$ cat src/rtl/morse_key_decoder.sv
// Morse hand-key receiver: synchronises and debounces the key, times marks and gaps in
// Morse units, and emits ASCII characters (A-Z, 0-9, '?' on error, space on word gap).
module morse_key_decoder #(
    parameter int unsigned CLKS_PER_UNIT = 25000000,
    parameter int unsigned DEBOUNCE_CLKS = 500000,
    parameter int unsigned DASH_UNITS    = 2,
    parameter int unsigned LETTER_GAP    = 3,
    parameter int unsigned WORD_GAP      = 7
) (
    input  logic       refclk,
    input  logic       rst_n,
    input  logic       key_in,
    output logic       key_clean,
    output logic       dot_pulse,
    output logic       dash_pulse,
    output logic       char_valid,
    output logic [7:0] char_ascii,
    output logic       char_err,
    output logic       busy
);

    localparam int unsigned UW  = (CLKS_PER_UNIT > 1) ? $clog2(CLKS_PER_UNIT) : 1;
    localparam int unsigned DBW = (DEBOUNCE_CLKS > 1) ? $clog2(DEBOUNCE_CLKS) : 1;

    typedef enum logic [1:0] {StIdle, StMark, StSpace, StWordWait} state_e;

    logic           key_meta_q, key_sync_q, key_clean_q, key_prev_q;
    logic [DBW-1:0] db_cnt_q;
    logic [UW-1:0]  unit_cnt_q;
    logic           key_rise, key_fall, key_edge, unit_tick;

    state_e      state_q, state_d;
    logic [3:0]  mark_units_q, mark_units_d;
    logic [3:0]  gap_units_q, gap_units_d, gap_inc;
    logic [4:0]  sym_bits_q, sym_bits_d;
    logic [2:0]  sym_len_q, sym_len_d;
    logic        sym_ovf_q, sym_ovf_d;
    logic        dot_q, dot_d, dash_q, dash_d, valid_q, valid_d, err_q, err_d, is_dash;
    logic [7:0]  ascii_q, ascii_d, lut_char;

    // Synchroniser and debounce: key_clean flips only after a run of differing samples.
    always_ff @(posedge refclk or negedge rst_n) begin
        if (!rst_n) begin
            key_meta_q  <= 1'b0;
            key_sync_q  <= 1'b0;
            key_clean_q <= 1'b0;
            key_prev_q  <= 1'b0;
            db_cnt_q    <= '0;
        end else begin
            key_meta_q <= key_in;
            key_sync_q <= key_meta_q;
            key_prev_q <= key_clean_q;
            if (key_sync_q != key_clean_q) begin
                if (db_cnt_q == DBW'(DEBOUNCE_CLKS - 1)) begin
                    key_clean_q <= key_sync_q;
                    db_cnt_q    <= '0;
                end else begin
                    db_cnt_q <= db_cnt_q + 1'b1;
                end
            end else begin
                db_cnt_q <= '0;
            end
        end
    end

    assign key_rise = key_clean_q & ~key_prev_q;
    assign key_fall = ~key_clean_q & key_prev_q;
    assign key_edge = key_rise | key_fall;
    // An edge on the wrap cycle restarts the unit and swallows that tick.
    assign unit_tick = (unit_cnt_q == UW'(CLKS_PER_UNIT - 1)) && !key_edge;

    always_ff @(posedge refclk or negedge rst_n) begin
        if (!rst_n) begin
            unit_cnt_q <= '0;
        end else if (key_edge || unit_cnt_q == UW'(CLKS_PER_UNIT - 1)) begin
            unit_cnt_q <= '0;
        end else begin
            unit_cnt_q <= unit_cnt_q + 1'b1;
        end
    end

    // Symbol key is {length, elements}; first element sits in the highest used bit.
    always_comb begin
        lut_char = 8'h3F;
        case ({sym_len_q, sym_bits_q})
            {3'd1, 5'b00000}: lut_char = 8'h45;
            {3'd1, 5'b00001}: lut_char = 8'h54;
            {3'd2, 5'b00000}: lut_char = 8'h49;
            {3'd2, 5'b00001}: lut_char = 8'h41;
            {3'd2, 5'b00010}: lut_char = 8'h4E;
            {3'd2, 5'b00011}: lut_char = 8'h4D;
            {3'd3, 5'b00000}: lut_char = 8'h53;
            {3'd3, 5'b00001}: lut_char = 8'h55;
            {3'd3, 5'b00010}: lut_char = 8'h52;
            {3'd3, 5'b00011}: lut_char = 8'h57;
            {3'd3, 5'b00100}: lut_char = 8'h44;
            {3'd3, 5'b00101}: lut_char = 8'h4B;
            {3'd3, 5'b00110}: lut_char = 8'h47;
            {3'd3, 5'b00111}: lut_char = 8'h4F;
            {3'd4, 5'b00000}: lut_char = 8'h48;
            {3'd4, 5'b00001}: lut_char = 8'h56;
            {3'd4, 5'b00010}: lut_char = 8'h46;
            {3'd4, 5'b00100}: lut_char = 8'h4C;
            {3'd4, 5'b00110}: lut_char = 8'h50;
            {3'd4, 5'b00111}: lut_char = 8'h4A;
            {3'd4, 5'b01000}: lut_char = 8'h42;
            {3'd4, 5'b01001}: lut_char = 8'h58;
            {3'd4, 5'b01010}: lut_char = 8'h43;
            {3'd4, 5'b01011}: lut_char = 8'h59;
            {3'd4, 5'b01100}: lut_char = 8'h5A;
            {3'd4, 5'b01101}: lut_char = 8'h51;
            {3'd5, 5'b11111}: lut_char = 8'h30;
            {3'd5, 5'b01111}: lut_char = 8'h31;
            {3'd5, 5'b00111}: lut_char = 8'h32;
            {3'd5, 5'b00011}: lut_char = 8'h33;
            {3'd5, 5'b00001}: lut_char = 8'h34;
            {3'd5, 5'b00000}: lut_char = 8'h35;
            {3'd5, 5'b10000}: lut_char = 8'h36;
            {3'd5, 5'b11000}: lut_char = 8'h37;
            {3'd5, 5'b11100}: lut_char = 8'h38;
            {3'd5, 5'b11110}: lut_char = 8'h39;
            default:          lut_char = 8'h3F;
        endcase
        if (sym_ovf_q) lut_char = 8'h3F;
    end

    assign gap_inc = (gap_units_q == 4'hF) ? 4'hF : gap_units_q + 4'd1;
    assign is_dash = (mark_units_q >= 4'(DASH_UNITS));

    always_comb begin
        state_d      = state_q;
        mark_units_d = mark_units_q;
        gap_units_d  = gap_units_q;
        sym_bits_d   = sym_bits_q;
        sym_len_d    = sym_len_q;
        sym_ovf_d    = sym_ovf_q;
        dot_d        = 1'b0;
        dash_d       = 1'b0;
        valid_d      = 1'b0;
        ascii_d      = ascii_q;
        err_d        = err_q;
        case (state_q)
            StIdle: begin
                if (key_rise) begin
                    state_d      = StMark;
                    mark_units_d = 4'd0;
                end
            end
            StMark: begin
                if (key_fall) begin
                    dash_d      = is_dash;
                    dot_d       = !is_dash;
                    gap_units_d = 4'd0;
                    state_d     = StSpace;
                    if (sym_len_q == 3'd5) begin
                        sym_ovf_d = 1'b1;
                    end else begin
                        sym_bits_d = {sym_bits_q[3:0], is_dash};
                        sym_len_d  = sym_len_q + 3'd1;
                    end
                end else if (unit_tick && mark_units_q != 4'hF) begin
                    mark_units_d = mark_units_q + 4'd1;
                end
            end
            StSpace: begin
                if (key_rise) begin
                    state_d      = StMark;
                    mark_units_d = 4'd0;
                end else if (unit_tick) begin
                    gap_units_d = gap_inc;
                    if (gap_inc == 4'(LETTER_GAP)) begin
                        valid_d    = 1'b1;
                        ascii_d    = lut_char;
                        err_d      = (lut_char == 8'h3F);
                        sym_bits_d = 5'd0;
                        sym_len_d  = 3'd0;
                        sym_ovf_d  = 1'b0;
                        state_d    = StWordWait;
                    end
                end
            end
            StWordWait: begin
                if (key_rise) begin
                    state_d      = StMark;
                    mark_units_d = 4'd0;
                end else if (unit_tick) begin
                    gap_units_d = gap_inc;
                    if (gap_inc == 4'(WORD_GAP)) begin
                        valid_d = 1'b1;
                        ascii_d = 8'h20;
                        err_d   = 1'b0;
                        state_d = StIdle;
                    end
                end
            end
            default: state_d = StIdle;
        endcase
    end

    always_ff @(posedge refclk or negedge rst_n) begin
        if (!rst_n) begin
            state_q      <= StIdle;
            mark_units_q <= 4'd0;
            gap_units_q  <= 4'd0;
            sym_bits_q   <= 5'd0;
            sym_len_q    <= 3'd0;
            sym_ovf_q    <= 1'b0;
            dot_q        <= 1'b0;
            dash_q       <= 1'b0;
            valid_q      <= 1'b0;
            ascii_q      <= 8'h00;
            err_q        <= 1'b0;
        end else begin
            state_q      <= state_d;
            mark_units_q <= mark_units_d;
            gap_units_q  <= gap_units_d;
            sym_bits_q   <= sym_bits_d;
            sym_len_q    <= sym_len_d;
            sym_ovf_q    <= sym_ovf_d;
            dot_q        <= dot_d;
            dash_q       <= dash_d;
            valid_q      <= valid_d;
            ascii_q      <= ascii_d;
            err_q        <= err_d;
        end
    end

    assign key_clean  = key_clean_q;
    assign dot_pulse  = dot_q;
    assign dash_pulse = dash_q;
    assign char_valid = valid_q;
    assign char_ascii = ascii_q;
    assign char_err   = err_q;
    assign busy       = (state_q != StIdle);

endmodule

$ cat config.mk
export PLATFORM = ihp-sg13g2
export DESIGN_NAME = morse_key_decoder
export DESIGN_NICKNAME = d
export VERILOG_FILES = /design/src/rtl/morse_key_decoder.sv
export SDC_FILE = /design/constraint.sdc
export NUM_CORES = 1
export LEC_CHECK = 0
export BUFFER_PORTS_ARGS = -buffer_cell sg13g2_buf_1
export CELL_PAD_IN_SITES_DETAIL_PLACEMENT = 1
export CELL_PAD_IN_SITES_GLOBAL_PLACEMENT = 1
export CORE_AREA = 20 20 171 174
export DETAILED_ROUTE_END_ITERATION = 16
export DIE_AREA = 0 0 191 194
export MAX_ROUTING_LAYER = Metal4
export PLACE_DENSITY_LB_ADDON = 0.1
export SYNTH_ARGS = -nofsm -noshare
export SYNTH_HDL_FRONTEND = slang
export SYNTH_SLANG_ARGS = --single-unit
export TNS_END_PERCENT = 20
$ cat constraint.sdc
create_clock -name refclk -period 3.55 [get_ports refclk]
set_clock_uncertainty 0.2 [all_clocks]
set_input_delay 0 -clock refclk [delete_from_list [all_inputs] [get_ports refclk]]
set_output_delay 0 -clock refclk [all_outputs]
set_load 0.02 [all_outputs]
$ cat ihp-sg13g2_excerpts/config.mk
# From ihp-sg13g2/config.mk (excerpt)
# A value set with ?= is a default, which the design's own settings replace.
export DONT_USE_CELLS += \
sg13g2_lgcp_1 \
sg13g2_sighold \
sg13g2_slgcp_1 \
sg13g2_dfrbp_2
export IO_PLACER_V ?= Metal2
export IO_PLACER_H ?= Metal3
export MIN_ROUTING_LAYER    ?= Metal2
export MAX_ROUTING_LAYER    ?= Metal5
$ cat ihp-sg13g2_excerpts/tech.lef
# From ihp-sg13g2/lef/sg13g2_tech.lef (excerpt)
LAYER Metal2
  TYPE ROUTING ;
  DIRECTION VERTICAL ;
  PITCH 0.48 ;
  WIDTH 0.20 ;
END Metal2
LAYER Metal3
  TYPE ROUTING ;
  DIRECTION HORIZONTAL ;
  PITCH 0.42 ;
  WIDTH 0.20 ;
END Metal3
LAYER Metal4
  TYPE ROUTING ;
  DIRECTION VERTICAL ;
  PITCH 0.48 ;
  WIDTH 0.20 ;
END Metal4
LAYER Metal5
  TYPE ROUTING ;
  DIRECTION HORIZONTAL ;
  PITCH 0.42 ;
  WIDTH 0.20 ;
END Metal5
# From ihp-sg13g2/lef/sg13g2_stdcell.lef (excerpt)
SITE CoreSite
  CLASS CORE ;
  SIZE 0.48 BY 3.78 ;
END CoreSite
$ cat ihp-sg13g2_excerpts/setRC.tcl
# From ihp-sg13g2/setRC.tcl (excerpt)
# kohm/um and pF/um, for estimates until the routed wires are extracted.
set_layer_rc -layer Metal2 -resistance 2.53519E-03 -capacitance 1.69121E-04
set_layer_rc -layer Metal3 -resistance 1.54329E-03 -capacitance 1.82832E-04
set_layer_rc -layer Metal4 -resistance 6.31424E-04 -capacitance 1.66454E-04
set_layer_rc -layer Metal5 -resistance 6.84051E-04 -capacitance 8.57431E-05
set_wire_rc -signal -resistance 2.07259E-03 -capacitance 1.73072E-04
set_wire_rc -clock -resistance 2.48603E-03 -capacitance 1.44812E-04
$ cat ihp-sg13g2_excerpts/cells.lib
/* An excerpt, not the whole library; the values are those that the flow read. It holds, for a
   selection of cell families, the type with the most total area after synthesis of the first run.
   Some cells of the worst setup path after layout of the first run are included. Delay tables are
   given for some arcs of that path, cut to the rows and columns near its slews and loads. Further
   tables are examples, with their first few index points only. Other cells, attributes and tables
   are omitted. */
/* ihp-sg13g2/lib/sg13g2_stdcell_typ_1p20V_25C.lib */
library (sg13g2_stdcell_typ_1p20V_25C) {
  delay_model : table_lookup;
  capacitive_load_unit (1,pf);
  leakage_power_unit : "1pW";
  time_unit : "1ns";
  voltage_unit : "1V";
  input_threshold_pct_fall : 50;
  input_threshold_pct_rise : 50;
  nom_temperature : 25;
  nom_voltage : 1.2;
  output_threshold_pct_fall : 50;
  output_threshold_pct_rise : 50;
  slew_lower_threshold_pct_fall : 20;
  slew_lower_threshold_pct_rise : 20;
  slew_upper_threshold_pct_fall : 80;
  slew_upper_threshold_pct_rise : 80;
  operating_conditions (sg13g2_stdcell_typ_1p20V_25C) {
    process : 1;
    temperature : 25;
    voltage : 1.2;
  }
  power_lut_template (POWER_7x7ds1) {
    variable_1 : input_transition_time;
    variable_2 : total_output_net_capacitance;
  }
  lu_table_template (TIMING_DELAY_7x7ds1) {
    variable_1 : input_net_transition;
    variable_2 : total_output_net_capacitance;
  }
  power_lut_template (passive_POWER_7x1ds1) {
    variable_1 : input_transition_time;
  }
  cell (sg13g2_and4_1) {
    area : 14.5152;
    pin (X) {
      direction : "output";
      function : "(A*B*C*D)";
      timing () {
        related_pin : "B";
        timing_sense : positive_unate;
        timing_type : combinational;
        cell_rise (TIMING_DELAY_7x7ds1) {
          index_1 ("0.0186, 0.0966");
          index_2 ("0.0234, 0.039");
          values ( \
            "0.210797, 0.255763", \
            "0.240545, 0.285983" \
          );
        }
      }
    }
    pin (A) {
      direction : "input";
      capacitance : 0.00236977;
      rise_capacitance : 0.0023564;
      fall_capacitance : 0.00238314;
    }
    pin (B) {
      direction : "input";
      capacitance : 0.00249579;
      rise_capacitance : 0.00253026;
      fall_capacitance : 0.00246131;
    }
    pin (C) {
      direction : "input";
      capacitance : 0.00249119;
      rise_capacitance : 0.00253497;
      fall_capacitance : 0.00244741;
    }
    pin (D) {
      direction : "input";
      capacitance : 0.00249915;
      rise_capacitance : 0.00255237;
      fall_capacitance : 0.00244592;
    }
  }
  cell (sg13g2_dfrbpq_1) {
    area : 48.9888;
    cell_leakage_power : 510.516;
    pin (Q) {
      direction : "output";
      function : "IQ";
      timing () {
        related_pin : "CLK";
        timing_sense : non_unate;
        timing_type : rising_edge;
        cell_rise (TIMING_DELAY_7x7ds1) {
          index_1 ("0.0186, 0.0966, 0.174");
          index_2 ("0.001, 0.0234");
          values ( \
            "0.156312, 0.221556", \
            "0.193883, 0.259702", \
            "0.219552, 0.28525" \
          );
        }
      }
    }
    pin (CLK) {
      direction : "input";
      capacitance : 0.00276968;
      rise_capacitance : 0.00296935;
      fall_capacitance : 0.00253673;
      internal_power () {
        rise_power (passive_POWER_7x1ds1) {
          index_1 ("0.0186, 0.0966, 0.174");
          values ( \
            "0.0110468, 0.0106605, 0.0106869" \
          );
        }
      }
    }
    pin (D) {
      direction : "input";
      capacitance : 0.00141962;
      rise_capacitance : 0.00140953;
      fall_capacitance : 0.00142972;
    }
    pin (RESET_B) {
      direction : "input";
      capacitance : 0.00508666;
      rise_capacitance : 0.00509659;
      fall_capacitance : 0.00507838;
    }
    ff (IQ,IQN) {
      clear : "RESET_B'";
      clocked_on : "CLK";
      next_state : "D";
    }
  }
  cell (sg13g2_nand3_1) {
    area : 9.072;
    cell_leakage_power : 87.1848;
    pin (Y) {
      direction : "output";
      function : "!(A*B*C)";
    }
    pin (A) {
      direction : "input";
      capacitance : 0.00287977;
      rise_capacitance : 0.00291574;
      fall_capacitance : 0.0028438;
    }
    pin (B) {
      direction : "input";
      capacitance : 0.00300949;
      rise_capacitance : 0.00311491;
      fall_capacitance : 0.00290407;
    }
    pin (C) {
      direction : "input";
      capacitance : 0.00297917;
      rise_capacitance : 0.00310025;
      fall_capacitance : 0.00285809;
    }
  }
  cell (sg13g2_nand4_1) {
    area : 10.8864;
    pin (Y) {
      direction : "output";
      function : "!(A*B*C*D)";
      timing () {
        related_pin : "C";
        timing_sense : negative_unate;
        timing_type : combinational;
        cell_fall (TIMING_DELAY_7x7ds1) {
          index_1 ("0.0966, 0.174");
          index_2 ("0.001, 0.0234, 0.039");
          values ( \
            "0.10484, 0.287102, 0.410026", \
            "0.122763, 0.31317, 0.436788" \
          );
        }
      }
    }
    pin (A) {
      direction : "input";
      capacitance : 0.00287103;
      rise_capacitance : 0.00290247;
      fall_capacitance : 0.00283958;
    }
    pin (B) {
      direction : "input";
      capacitance : 0.00301034;
      rise_capacitance : 0.00310698;
      fall_capacitance : 0.00291369;
    }
    pin (C) {
      direction : "input";
      capacitance : 0.00302907;
      rise_capacitance : 0.00313842;
      fall_capacitance : 0.00291972;
    }
    pin (D) {
      direction : "input";
      capacitance : 0.00299934;
      rise_capacitance : 0.00312127;
      fall_capacitance : 0.00287742;
    }
  }
  cell (sg13g2_nor2_1) {
    area : 7.2576;
    cell_leakage_power : 82.9235;
    pin (Y) {
      direction : "output";
      function : "!(A+B)";
      internal_power () {
        related_pin : "B";
        rise_power (POWER_7x7ds1) {
          index_1 ("0.0186, 0.0966");
          index_2 ("0.001, 0.0234");
          values ( \
            "0.00214703, 0.00254861", \
            "0.00206685, 0.00230515" \
          );
        }
      }
    }
    pin (A) {
      direction : "input";
      capacitance : 0.00304068;
      rise_capacitance : 0.00301218;
      fall_capacitance : 0.00306918;
    }
    pin (B) {
      direction : "input";
      capacitance : 0.00291906;
      rise_capacitance : 0.00299277;
      fall_capacitance : 0.00284534;
    }
  }
  cell (sg13g2_or2_1) {
    area : 9.072;
    pin (X) {
      direction : "output";
      function : "(A+B)";
      timing () {
        related_pin : "B";
        timing_sense : positive_unate;
        timing_type : combinational;
        cell_rise (TIMING_DELAY_7x7ds1) {
          index_1 ("0.0966, 0.174");
          index_2 ("0.001, 0.0234");
          values ( \
            "0.0863646, 0.152687", \
            "0.107793, 0.174958" \
          );
        }
      }
    }
    pin (A) {
      direction : "input";
      capacitance : 0.00246875;
      rise_capacitance : 0.0024593;
      fall_capacitance : 0.00247819;
    }
    pin (B) {
      direction : "input";
      capacitance : 0.00229712;
      rise_capacitance : 0.00234896;
      fall_capacitance : 0.00224527;
    }
  }
  cell (sg13g2_xnor2_1) {
    area : 14.5152;
    cell_leakage_power : 194.767;
    pin (Y) {
      direction : "output";
      function : "!(A^B)";
    }
    pin (A) {
      direction : "input";
      capacitance : 0.00562179;
      rise_capacitance : 0.00565498;
      fall_capacitance : 0.0055886;
    }
    pin (B) {
      direction : "input";
      capacitance : 0.00508831;
      rise_capacitance : 0.00510961;
      fall_capacitance : 0.00506701;
    }
  }
}
# [Cells and area after synthesis of the first run, for the excerpt's cell types]
[synth_cells_by_type] cell="dfrbpq_1" count=78 total_area_um2=3821.1
[synth_cells_by_type] cell="nor2_1" count=72 total_area_um2=522.5
[synth_cells_by_type] cell="xnor2_1" count=24 total_area_um2=348.4
[synth_cells_by_type] cell="nand3_1" count=34 total_area_um2=308.4
[synth_cells_by_type] cell="nand4_1" count=14 total_area_um2=152.4
[synth_cells_by_type] cell="and4_1" count=4 total_area_um2=58.1
[synth_cells_by_type] cell="or2_1" count=4 total_area_um2=36.3
[synth_cells_by_type] cell="other types (29)" count=264 total_area_um2=2623.3
[synth_cells_by_type] cell="total" count=494 total_area_um2=7870.6

# [Cell delays on the worst setup path of the routed design of the first run]
# Loads are pin plus wire capacitance. Wire resistance can move a delay away from a plain table lookup.
[layout_launch] path_kind="register -> register" launch_clock_arrival_ns=0.2945
[layout_arcs] cell="dfrbpq_1" pins="CLK->Q" edge_in_out="rise->rise" wire_delay_in_ns=0.0000 in_slew_ns=0.0276 fanout=5 load_pF=0.0206 cell_delay_ns=0.2176 t_out_ns=0.5121
[layout_arcs] cell="and4_1" pins="B->X" edge_in_out="rise->rise" wire_delay_in_ns=0.0002 in_slew_ns=0.0907 fanout=5 load_pF=0.0243 cell_delay_ns=0.2407 t_out_ns=0.7529
[layout_arcs] cell="nand4_1" pins="C->Y" edge_in_out="rise->fall" wire_delay_in_ns=0.0004 in_slew_ns=0.1167 fanout=2 load_pF=0.0121 cell_delay_ns=0.2007 t_out_ns=0.9540
[layout_arcs] cell="nor4_2" pins="B->Y" edge_in_out="fall->rise" wire_delay_in_ns=0.0002 in_slew_ns=0.1713 fanout=6 load_pF=0.0352 cell_delay_ns=0.3567 t_out_ns=1.3109
[layout_arcs] cell="nand4_1" pins="A->Y" edge_in_out="rise->fall" wire_delay_in_ns=0.0015 in_slew_ns=0.3484 fanout=7 load_pF=0.0394 cell_delay_ns=0.5027 t_out_ns=1.8150
[layout_arcs] cell="o21ai_1" pins="A2->Y" edge_in_out="fall->rise" wire_delay_in_ns=0.0004 in_slew_ns=0.4700 fanout=1 load_pF=0.0036 cell_delay_ns=0.1865 t_out_ns=2.0019
[layout_arcs] cell="or2_1" pins="B->X" edge_in_out="rise->rise" wire_delay_in_ns=0.0000 in_slew_ns=0.1370 fanout=1 load_pF=0.0018 cell_delay_ns=0.0998 t_out_ns=2.1017
[layout_capture] arrival_ns=2.1017 t_required_ns=3.5348 setup_slack_ns=1.4330

==> metrics.md, run 1 <==
| Metric | Value |
|---|---|
| Highest-count cells in the layout ignoring fill and taps | `dfrbpq_1 (78), nor2_1 (72), buf_1 (50)` |
| DRC viols | `0` |
| Htree depth | `4` |
| P_leak | `880 nW` |
| Tapcell count | `0` |
| Die X | `191 µm` |
| CP Launch Type | `flip-flop` |
| Synthesis warning total | `1` |
| Max Cap Viol | `0` |
| Outcome | `finished with violations` |
| Req. time, crit path | `3.53 ns` |
| Max-slew violation count | `0` |
| # rows | `40` |
| # fillers | `1596` |
| Fin worst setup slack | `1.43 ns` |
| Fin crit period | `2.12 ns` |
| Worst VDD drop | `0.00214 V` |
| Ratio of cells with drive above 1 in the final layout | `4.93%` |
| Clock sinks | `78` |
| Hold Fails Final Rpt | `0` |
| Total GRT Usage | `7.40%` |
| Final #Nets | `530` |
| Min Hold Slack | `0.0832 ns` |
| PortBufs | `15` |
| Syn Nets | `497` |
| Hold Path Class | `flip-flop to flip-flop` |
| Initial core utilization | `34.5%` |
| Mapped Area | `7870 µm²` |
| Achievable frequency | `472 MHz` |
| Synth unique cells | `36` |
| Critical path fanouts, max | `7` |
| Post-DR vias/cell | `6.41` |
| Io pins | `17` |
| Finished Layout Cells | `527` |
| Pre-antenna DRT Iters | `4` |
| CTS Buf Count | `17` |
| Violated checks | `max-fanout violations` |
| Post-synthesis cell count | `494` |
| DR vias | `3380` |
| Clock Latency Late Sink | `0.30 ns` |
| Maximum buffer depth of the clock tree | `2` |
| Number of synthesized register bits | `78` |
| Max-slew headroom | `81.3%` |
| Final Wtd Congestion | `0.587` |
| First-pass GRT wire length | `22.6 mm` |
| Vias in the first global route | `3695` |
| Core area | `22800 µm²` |
| Largest net degree at the start of global routing | `17` |
| Syn avg cell area | `15.9 µm²` |
| Worst slew pin tran | `0.470 ns` |
| Post-route setup TNS | `0 ns` |
| Most common cell after layout, fill and taps aside | `dfrbpq_1` |
| Worst Setup End Kind | `flip-flop` |
| Die Y | `194 µm` |
| P&R area growth vs syn | `9.77%` |
| Post-CTS Hold Buffers | `4` |
| Final Util | `37.9%` |
| Post-DP HPWL | `10.3 mm` |
| DRT iter0 DRCs | `184` |
| Sequential element share of the synthesized area | `48.5%` |
| Max-fanout violation count | `1` |
| Setup violators final | `0` |
| GRT overflow | `0` |
| Ant diodes | `0` |
| DP Cell Count | `504` |
| Root Buffer | `buf_8` |
| Pwr Density | `252 nW/µm²` |
| Critical path class | `flip-flop to flip-flop` |
| Post-CTS Resized | `0` |
| Setup bufs post-CTS | `0` |
| Routed WL per cell | `25.8 µm` |
| Final period util | `59.6%` |
| Post-Route WL | `13.6 mm` |
| Post-DRT Antenna Nets | `0` |
| Initial antenna violation count | `0` |
| Clock-pin slew on the worst setup and hold paths | `0.03 ns` |
| Die footprint | `37100 µm²` |
| TritonCTS clock tree | `done` |
| RSZ-0062 raised after global routing | `no` |
| Pre-CTS setup slack | `1.37 ns` |
| WP data arrival | `2.10 ns` |
[kinds of logic after synthesis]
| family | Yosys count | synth area share, % |
|---|---|---|
| muxes | 3 | 0.692 |
| other | 1 | 0.0922 |
| DFF | 78 | 48.5 |
| and+or+nand+nor | 246 | 28.0 |
| xor gates and xnor gates | 46 | 8.48 |
| buffers and inverters | 59 | 6.64 |
| AOI/OAI and AO/OA | 61 | 7.51 |
[area by class of cell]
class,count,area (µm²),area share (%)
multi-input cells,356,3520,40.7
repair buffers,54,428,4.96
inverters,19,103,1.20
flip-flops and latches,78,3820,44.2
clock inverters,2,10.9,0.126
tie cells,1,7.26,0.0840
clock buffers,17,749,8.67
[critical path, cell delays in order (launching register included)]
cell,delay [ns]
dfrbpq_1,0.22
and4_1,0.24
nand4_1,0.20
nor4_2,0.36
nand4_1,0.50
o21ai_1,0.19
or2_1,0.10
[Yosys cell counts (all sizes together)]
cell type | n | area share, %
nor4 | 12 | 1.8
and4 | 5 | 0.95
inv | 19 | 1.3
nand2b | 14 | 1.6
and3 | 10 | 1.6
mux2 | 3 | 0.69
or2 | 4 | 0.46
a22oi | 8 | 1.1
or4 | 2 | 0.37
nand3 | 34 | 3.9
a21o | 2 | 0.32
and2 | 16 | 1.8
nand3b | 1 | 0.16
xnor2 | 24 | 4.4
nor2 | 74 | 6.9
dfrbpq | 78 | 49
buf | 40 | 5.3
a221oi | 3 | 0.55
nor3 | 17 | 2.1
o21ai | 33 | 3.8
xor2 | 22 | 4.1
nand4 | 14 | 1.9
nor2b | 11 | 1.3
nand2 | 32 | 3.0
tielo | 1 | 0.092
a21oi | 15 | 1.7
[layer usage]
metal   GRT usage [%]  vias up  wire, µm
Metal1              -     1788         -
Metal2           13.0     1557      7070
Metal3           8.71       35      6290
Metal4         0.0620        0       206
Metal5              -        -         0
[worst paths after layout]
kind	startpoint	end	slack, ns	cells past startpoint
min in group asynchronous	rst_n	mark_units_q[0]	0.19	2
max in group asynchronous	rst_n	unit_cnt_q[3]	2.06	6
min	char_err	char_err	0.08	2
max reg2reg	unit_cnt_q[0]	state_q[0]	1.43	6
max	unit_cnt_q[0]	state_q[0]	1.43	6
min reg2reg	char_err	char_err	0.08	2
[metrics by stage]
| step | power [mW] | area (µm²) |
|---|---|---|
| 2_1_floorplan | 1.21 | 7870 |
| 3_3_place_gp | 1.22 | 7810 |
| 3_5_place_dp | 1.22 | 7810 |
| 4_1_cts | 2.19 | 8640 |
| 5_1_grt | 2.23 | 8640 |
| 6_report | 2.17 | 8640 |
[report_power, final]
group / internal [mW] / switching, mW
sequential: 1.19 / 0.00208
clock: 0.675 / 0.285
combinational: 0.00661 / 0.0156
total: 1.87 / 0.302
[flip-flops by register name, indices dropped and copies added (netlist names), 2 cells and up]
name and flops:
char_ascii 7, db_cnt_q 19, gap_units_q 4, mark_units_q 4
state_q 2, sym_bits_q 5, sym_len_q 3, unit_cnt_q 25
(Power assumes the default switching activity.)
==> inputs of run 2 (changes only) <==
ABC_AREA = 1   (was unset)
CORE_AREA = 20 20 168 171   (was 20 20 171 174)
DIE_AREA = 0 0 188 191   (was 0 0 191 194)
clock period = 1.9 ns   (was 3.55 ns; I/O delays follow)
==> run 2 against run 1 <==
Sequential cell count is the same. Routed wire length increased by 2.8%. First-iteration DRC count down 19%. Power rose by 87%. Highest routed layer unchanged. Register-to-register slack got worse by 1.4 ns. Critical endpoint is now unit_cnt_q[22]. Final area is 4.0% higher. Global-route usage grew 0.25 points. Core utilization rose by 3.3 points. The run ends with negative hold slack, max-fanout violations unresolved. Critical path type unchanged.
==> metrics.md, run 2 <==
| Metric | Value |
|---|---|
| Outcome | `finished with violations` |
| Violated checks | `negative hold slack, max-fanout violations` |
| Critical path class | `flip-flop to flip-flop` |
| First-pass GRT wire length | `23.2 mm` |
| Sequential Power Share | `54.7%` |
| TritonCTS clock tree | `done` |
| Number of synthesized register bits | `78` |
| Ant diodes | `0` |
| Min Hold Slack | `-0.000812 ns` |
| Die footprint | `35900 µm²` |
| Mux share of post-synthesis cell area | `0.484%` |
| WP data arrival | `1.82 ns` |
| Post-synthesis cell count | `535` |
| Internal power | `3.50 mW` |
| Clock sinks | `78` |
| Max reg flops | `25` |
| Metal4 wire length | `94 µm` |
| Finished Layout Cells | `641` |
| Total GRT Usage | `7.65%` |
| Initial antenna violation count | `0` |
| Synth area leader | `dfrbpq_1` |
| Fin worst setup slack | `0.0494 ns` |
| Clock Latency Late Sink | `0.30 ns` |
| Compound-Gate Fraction of Synth Area | `6.88%` |
| Initial core utilization | `34.4%` |
| Highest-count cells in the layout ignoring fill and taps | `nor2_1 (96), inv_1 (93), buf_1 (90)` |
| Syn avg cell area | `14.0 µm²` |
| Achievable frequency | `540 MHz` |
| Req. time, crit path | `1.87 ns` |
| Post-DP HPWL | `11.0 mm` |
| Post-synth top cells | `nor2_1 (98), inv_1 (92), dfrbpq_1 (78)` |
| Final Util | `41.2%` |
| Top post-synthesis cells by area | `dfrbpq_1 (51%), nor2_1 (9.5%), nor3_1 (7.0%)` |
| Ratio of cells with drive above 1 in the final layout | `7.80%` |
| Hold Path Class | `flip-flop to flip-flop` |
| Switch Pwr | `0.567 mW` |
| Vias in the first global route | `4014` |
| Syn Nets | `538` |
| Mapped Area | `7490 µm²` |
| # rows | `39` |
| P_leak | `779 nW` |
| Synth unique cells | `26` |
| DRC viols | `0` |
| Largest net degree at the start of global routing | `17` |
| Max-fanout violation count | `1` |
| Largest Register | `unit_cnt_q` |
| CTS Buf Count | `17` |
| CP Launch Type | `flip-flop` |
| Htree depth | `4` |
| Simple-gate share of the synthesized area | `33.5%` |
| Most common cell after layout, fill and taps aside | `nor2_1` |
| Core area | `21800 µm²` |
| Synthesis warning total | `1` |
| Clock-pin slew on the worst setup and hold paths | `0.03 ns` |
| Tot Pwr | `4.06 mW` |
| Tapcell count | `0` |
| Post-DRT Antenna Nets | `0` |
| Worst slew pin tran | `0.270 ns` |
| Max-slew violation count | `0` |
| Pwr Density | `452 nW/µm²` |
| Largest family of logic cells by synthesized area | `simple AND/OR/NAND/NOR gates` |
| Pre-antenna DRT Iters | `4` |
| Comb power frac | `1.1%` |
| Fin crit period | `1.85 ns` |
| PortBufs | `15` |
| Final period util | `97.4%` |
| Post-DR vias/cell | `5.77` |
| Hold Fails Final Rpt | `1` |
| Sw Share | `14.0%` |
| Synth top area share | `51.0%` |
| Clock share of power | `44.2%` |
| Metal3 wire length | `6.22 mm` |
| Setup violators final | `0` |
| DR vias | `3699` |
| Critical path fanouts, max | `4` |
| Max-slew headroom | `89.2%` |
| Post-Route WL | `14.0 mm` |
| Max Cap Viol | `0` |
| DRT iter0 DRCs | `149` |
| Routed WL per cell | `21.8 µm` |
| Most common cell in the netlist | `nor2_1` |
| Worst VDD drop | `0.00353 V` |
| GRT overflow | `0` |
| DP Cell Count | `605` |
| FF-to-FF setup slack | `0.05 ns` |
| P&R area growth vs syn | `19.9%` |
| Routed Metal2 length | `7.64 mm` |
| XOR/XNOR share of the synthesized area | `0.387%` |
| Die Y | `191 µm` |
| Sequential element share of the synthesized area | `51.0%` |
| Worst Setup End Kind | `flip-flop` |
| Highest metal used | `Metal4` |
| RSZ-0062 raised after global routing | `yes` |
| Ys flop type | `dfrbpq_1` |
| Final #Nets | `644` |
| Io pins | `17` |
| Root Buffer | `buf_8` |
| Die X | `188 µm` |
| Final Wtd Congestion | `0.615` |
| Maximum buffer depth of the clock tree | `2` |
| Pre-CTS setup slack | `0.0231 ns` |
run 2: layout make-up:
| cell class | count | area, µm² |
|---|---|---|
| fillers | 1601 | 12800 |
| repair buffers | 97 | 744 |
| inverters | 92 | 503 |
| flip-flops and latches | 78 | 3830 |
| multi-input cells | 354 | 3140 |
| clock buffers | 17 | 749 |
| tie cells | 1 | 7.26 |
| clock inverters | 2 | 10.9 |
run 2: worst paths after layout:
path                       cells past startpoint           from              to
setup / recovery                              12  unit_cnt_q[0]  unit_cnt_q[22]
hold / removal                                 0     key_meta_q      key_sync_q
setup reg to reg                              12  unit_cnt_q[0]  unit_cnt_q[22]
hold reg to reg                                0     key_meta_q      key_sync_q
max in group asynchronous                      5          rst_n    sym_len_q[1]
min in group asynchronous                      2          rst_n  unit_cnt_q[18]
run 2: per-layer routing:
layer	global-route usage [%]	up-vias
Metal3	8.67	14
Metal2	13.9	1681
Metal1	-	2004
Metal5	-	-
Metal4	0	0
run 2: power groups by stage:
stage               registers [mW]  logic, mW  clock network (mW)
floorplan                     2.24    0.00717                   0
global placement              2.24     0.0382                   0
detailed placement            2.24     0.0385                   0
CTS                           2.22     0.0425                1.83
global route                  2.22     0.0492                1.90
finish                        2.22     0.0430                1.80
run 2: through the flow:
step | hold WS, ns | area [µm²] | TNS, ns
after floorplan | -0.168 | 7490 | 0
after global routing | 0.0130 | 8980 | -0.502
after global placement | -0.114 | 8010 | 0
after CTS | 0.00378 | 8820 | 0
after detailed placement | -0.109 | 8010 | 0
final | -0.000812 | 8980 | 0
run 2: repair_timing:
| item | in CTS | in global routing |
|---|---|---|
| endpoints found under the setup margin | 0 | 29 |
| gates resized for setup | 0 | 18 |
| hold buffers | 3 | 0 |
| endpoints found under the hold margin | 6 | 0 |
| setup buffers | 0 | 14 |
run 2: critical path: stages (launching register included):
cell      delay [ns]
dfrbpq_2        0.18
nand2_2         0.06
nor3_2          0.09
buf_2           0.10
nand4_1         0.14
nor3_2          0.12
nand3_1         0.13
nor3_2          0.11
nand3_1         0.18
nor3_2          0.19
buf_1           0.12
buf_1           0.07
nor3_1          0.03
run 2: kinds of logic after synthesis:
logic type	count (synthesis)
buffers and inverters	102
flip-flops	78
XOR/XNOR	2
other	1
AO/OA/AOI/OAI	55
AND/OR/NAND/NOR	295
multiplexers	2
==> inputs of run 3 (changes only) <==
CTS_BUF_LIST = sg13g2_buf_8   (was unset)
==> run 3 against run 2 <==
The flow still finishes with violations (negative hold slack, max-fanout violations). Highest routed layer unchanged. Sequential cell count unchanged. Global-route usage decreased by 0.11 points. Die area unchanged. Core utilization decreased by 1.6 points. Critical endpoint unchanged. Register-to-register slack about the same. Non-clock buffer count unchanged. Clock-buffer cell count unchanged. Setup slack got worse by 0.0018 ns. Power decreased by 18%. Hold slack about the same. Clock power decreased by 40%. Sequential share of layout area increased by 1.8 points.
==> metrics.md, run 3 (synthesis results as in run 2) <==
| Metric | Value |
|---|---|
| Hold Fails Final Rpt | `1` |
| Post-DR vias/cell | `5.75` |
| Critical path fanouts, max | `4` |
| Routed WL per cell | `21.7 µm` |
| Ratio of cells with drive above 1 in the final layout | `7.80%` |
| Pre-antenna DRT Iters | `4` |
| Vias in the first global route | `3994` |
| Routed Metal2 length | `7.63 mm` |
| GRT overflow | `0` |
| TritonCTS clock tree | `done` |
| P&R area growth vs syn | `15.1%` |
| Die footprint | `35900 µm²` |
| Area occupied by multi-input gates | `3140 µm²` |
| Max-slew headroom | `89.0%` |
| WP data arrival | `1.76 ns` |
| Clock-pin slew on the worst setup and hold paths | `0.03 ns` |
| CP Launch Type | `flip-flop` |
| Post-DRT Antenna Nets | `0` |
| Total GRT Usage | `7.54%` |
| Outcome | `finished with violations` |
| Max Cap Viol | `0` |
| Achievable frequency | `540 MHz` |
| Highest-count cells in the layout ignoring fill and taps | `nor2_1 (97), inv_1 (92), buf_1 (91)` |
| Max reg flops | `25` |
| CTS Buf Count | `17` |
| Core area | `21800 µm²` |
| Tapcell count | `0` |
| Initial antenna violation count | `0` |
| PortBufs | `15` |
| Ant diodes | `0` |
| DRC viols | `0` |
| Min Hold Slack | `-0.000337 ns` |
| Die X | `188 µm` |
| Fin crit period | `1.85 ns` |
| Setup violators final | `0` |
| Metal4 wire length | `73 µm` |
| First-pass GRT wire length | `23.0 mm` |
| # fillers | `1622` |
| # rows | `39` |
| Worst VDD drop | `0.00720 V` |
| Post-route setup TNS | `0 ns` |
| Maximum buffer depth of the clock tree | `2` |
| RSZ-0062 raised after global routing | `yes` |
| Hold Path Class | `flip-flop to flip-flop` |
| Final #Nets | `644` |
| Worst slew pin tran | `0.277 ns` |
| Worst Setup End Kind | `flip-flop` |
| Root Buffer | `buf_8` |
| Worst R2R Path Depth | `12` |
| Final Wtd Congestion | `0.615` |
| Io pins | `17` |
| DR vias | `3686` |
| Largest net degree at the start of global routing | `17` |
| Most common cell after layout, fill and taps aside | `nor2_1` |
| Post-DP HPWL | `11.0 mm` |
| Final Util | `39.6%` |
| Clock Latency Late Sink | `0.23 ns` |
| Clock sinks | `78` |
| Cell count of the worst hold path | `0` |
| Post-Route WL | `13.9 mm` |
| Req. time, crit path | `1.81 ns` |
| Violated checks | `negative hold slack, max-fanout violations` |
| P_leak | `792 nW` |
| Register area | `3830 µm²` |
| Htree depth | `4` |
| Metal3 wire length | `6.20 mm` |
| Initial core utilization | `34.4%` |
| Die Y | `191 µm` |
| Max-fanout violation count | `1` |
| DRT iter0 DRCs | `129` |
| Pwr Density | `388 nW/µm²` |
| Max-slew violation count | `0` |
| Final period util | `97.5%` |
| Largest Register | `unit_cnt_q` |
| Critical path class | `flip-flop to flip-flop` |
## run 3: cell count changes in the layout (fill, tap and decap cells not counted)
cell / before / now
buf_16: 16 / 0
buf_8: 1 / 17
nor2_1: 96 / 97
nor2_2: 2 / 1
inv_2: 1 / 2
inv_1: 93 / 92
buf_1: 90 / 91
dlygate4sd3_1: 3 / 2
## run 3: area by class of cell
class	count	share of cell area [%]
clock buffer	17	4.65
sequential	78	44.4
clock inverter	2	0.126
timing repair buffer	97	8.52
tie	1	0.0841
multi-input combinational	354	36.4
inverter	92	5.85
## run 3: layer usage
metal	up-vias	part of all wire (%)	global-route usage (%)
Metal3	13	45	8.64
Metal2	1666	55	13.6
Metal1	2007	-	-
Metal5	-	0	-
Metal4	0	0.52	0
## run 3: critical path: stages (launching register included)
cell	delay (ns)
dfrbpq_2	0.19
nand2_2	0.06
nor3_2	0.09
buf_2	0.10
nand4_1	0.14
nor3_2	0.12
nand3_1	0.13
nor3_2	0.11
nand3_1	0.18
nor3_2	0.19
buf_1	0.12
buf_1	0.07
nor3_1	0.03
## run 3: worst paths after layout
path	from	endpoint	slack, ns
worst min register to register	key_meta_q	key_sync_q	-0.0003
worst max register to register	unit_cnt_q[0]	unit_cnt_q[22]	0.05
worst min-delay path	key_meta_q	key_sync_q	-0.0003
max in group asynchronous	rst_n	sym_len_q[1]	0.74
worst max-delay path	unit_cnt_q[0]	unit_cnt_q[22]	0.05
min in group asynchronous	rst_n	unit_cnt_q[18]	0.21
## run 3: repair_timing
action                                  CTS  global route
gates resized for setup                   0            18
hold endpoints to repair                  3             0
setup buffers                             0            15
hold buffers                              2             0
endpoints found under the setup margin    0            27
## run 3: stage by stage
step	cells	setup slack, ns	area (µm²)	power [mW]
final	641	0.0476	8630	3.35
after global routing	641	-0.0935	8630	3.44
after CTS	626	0.00736	8460	3.37
after detailed placement	605	0.0231	8010	2.28
after global placement	605	0.0864	8010	2.28
after floorplan	535	0.0906	7490	2.25
## run 3: report_power, final
group | switching [mW] | total [mW] | internal (mW)
Sequential | 0.00239 | 2.22 | 2.22
Clock | 0.427 | 1.08 | 0.653
Combinational | 0.0307 | 0.0425 | 0.0118
Total | 0.460 | 3.35 | 2.89
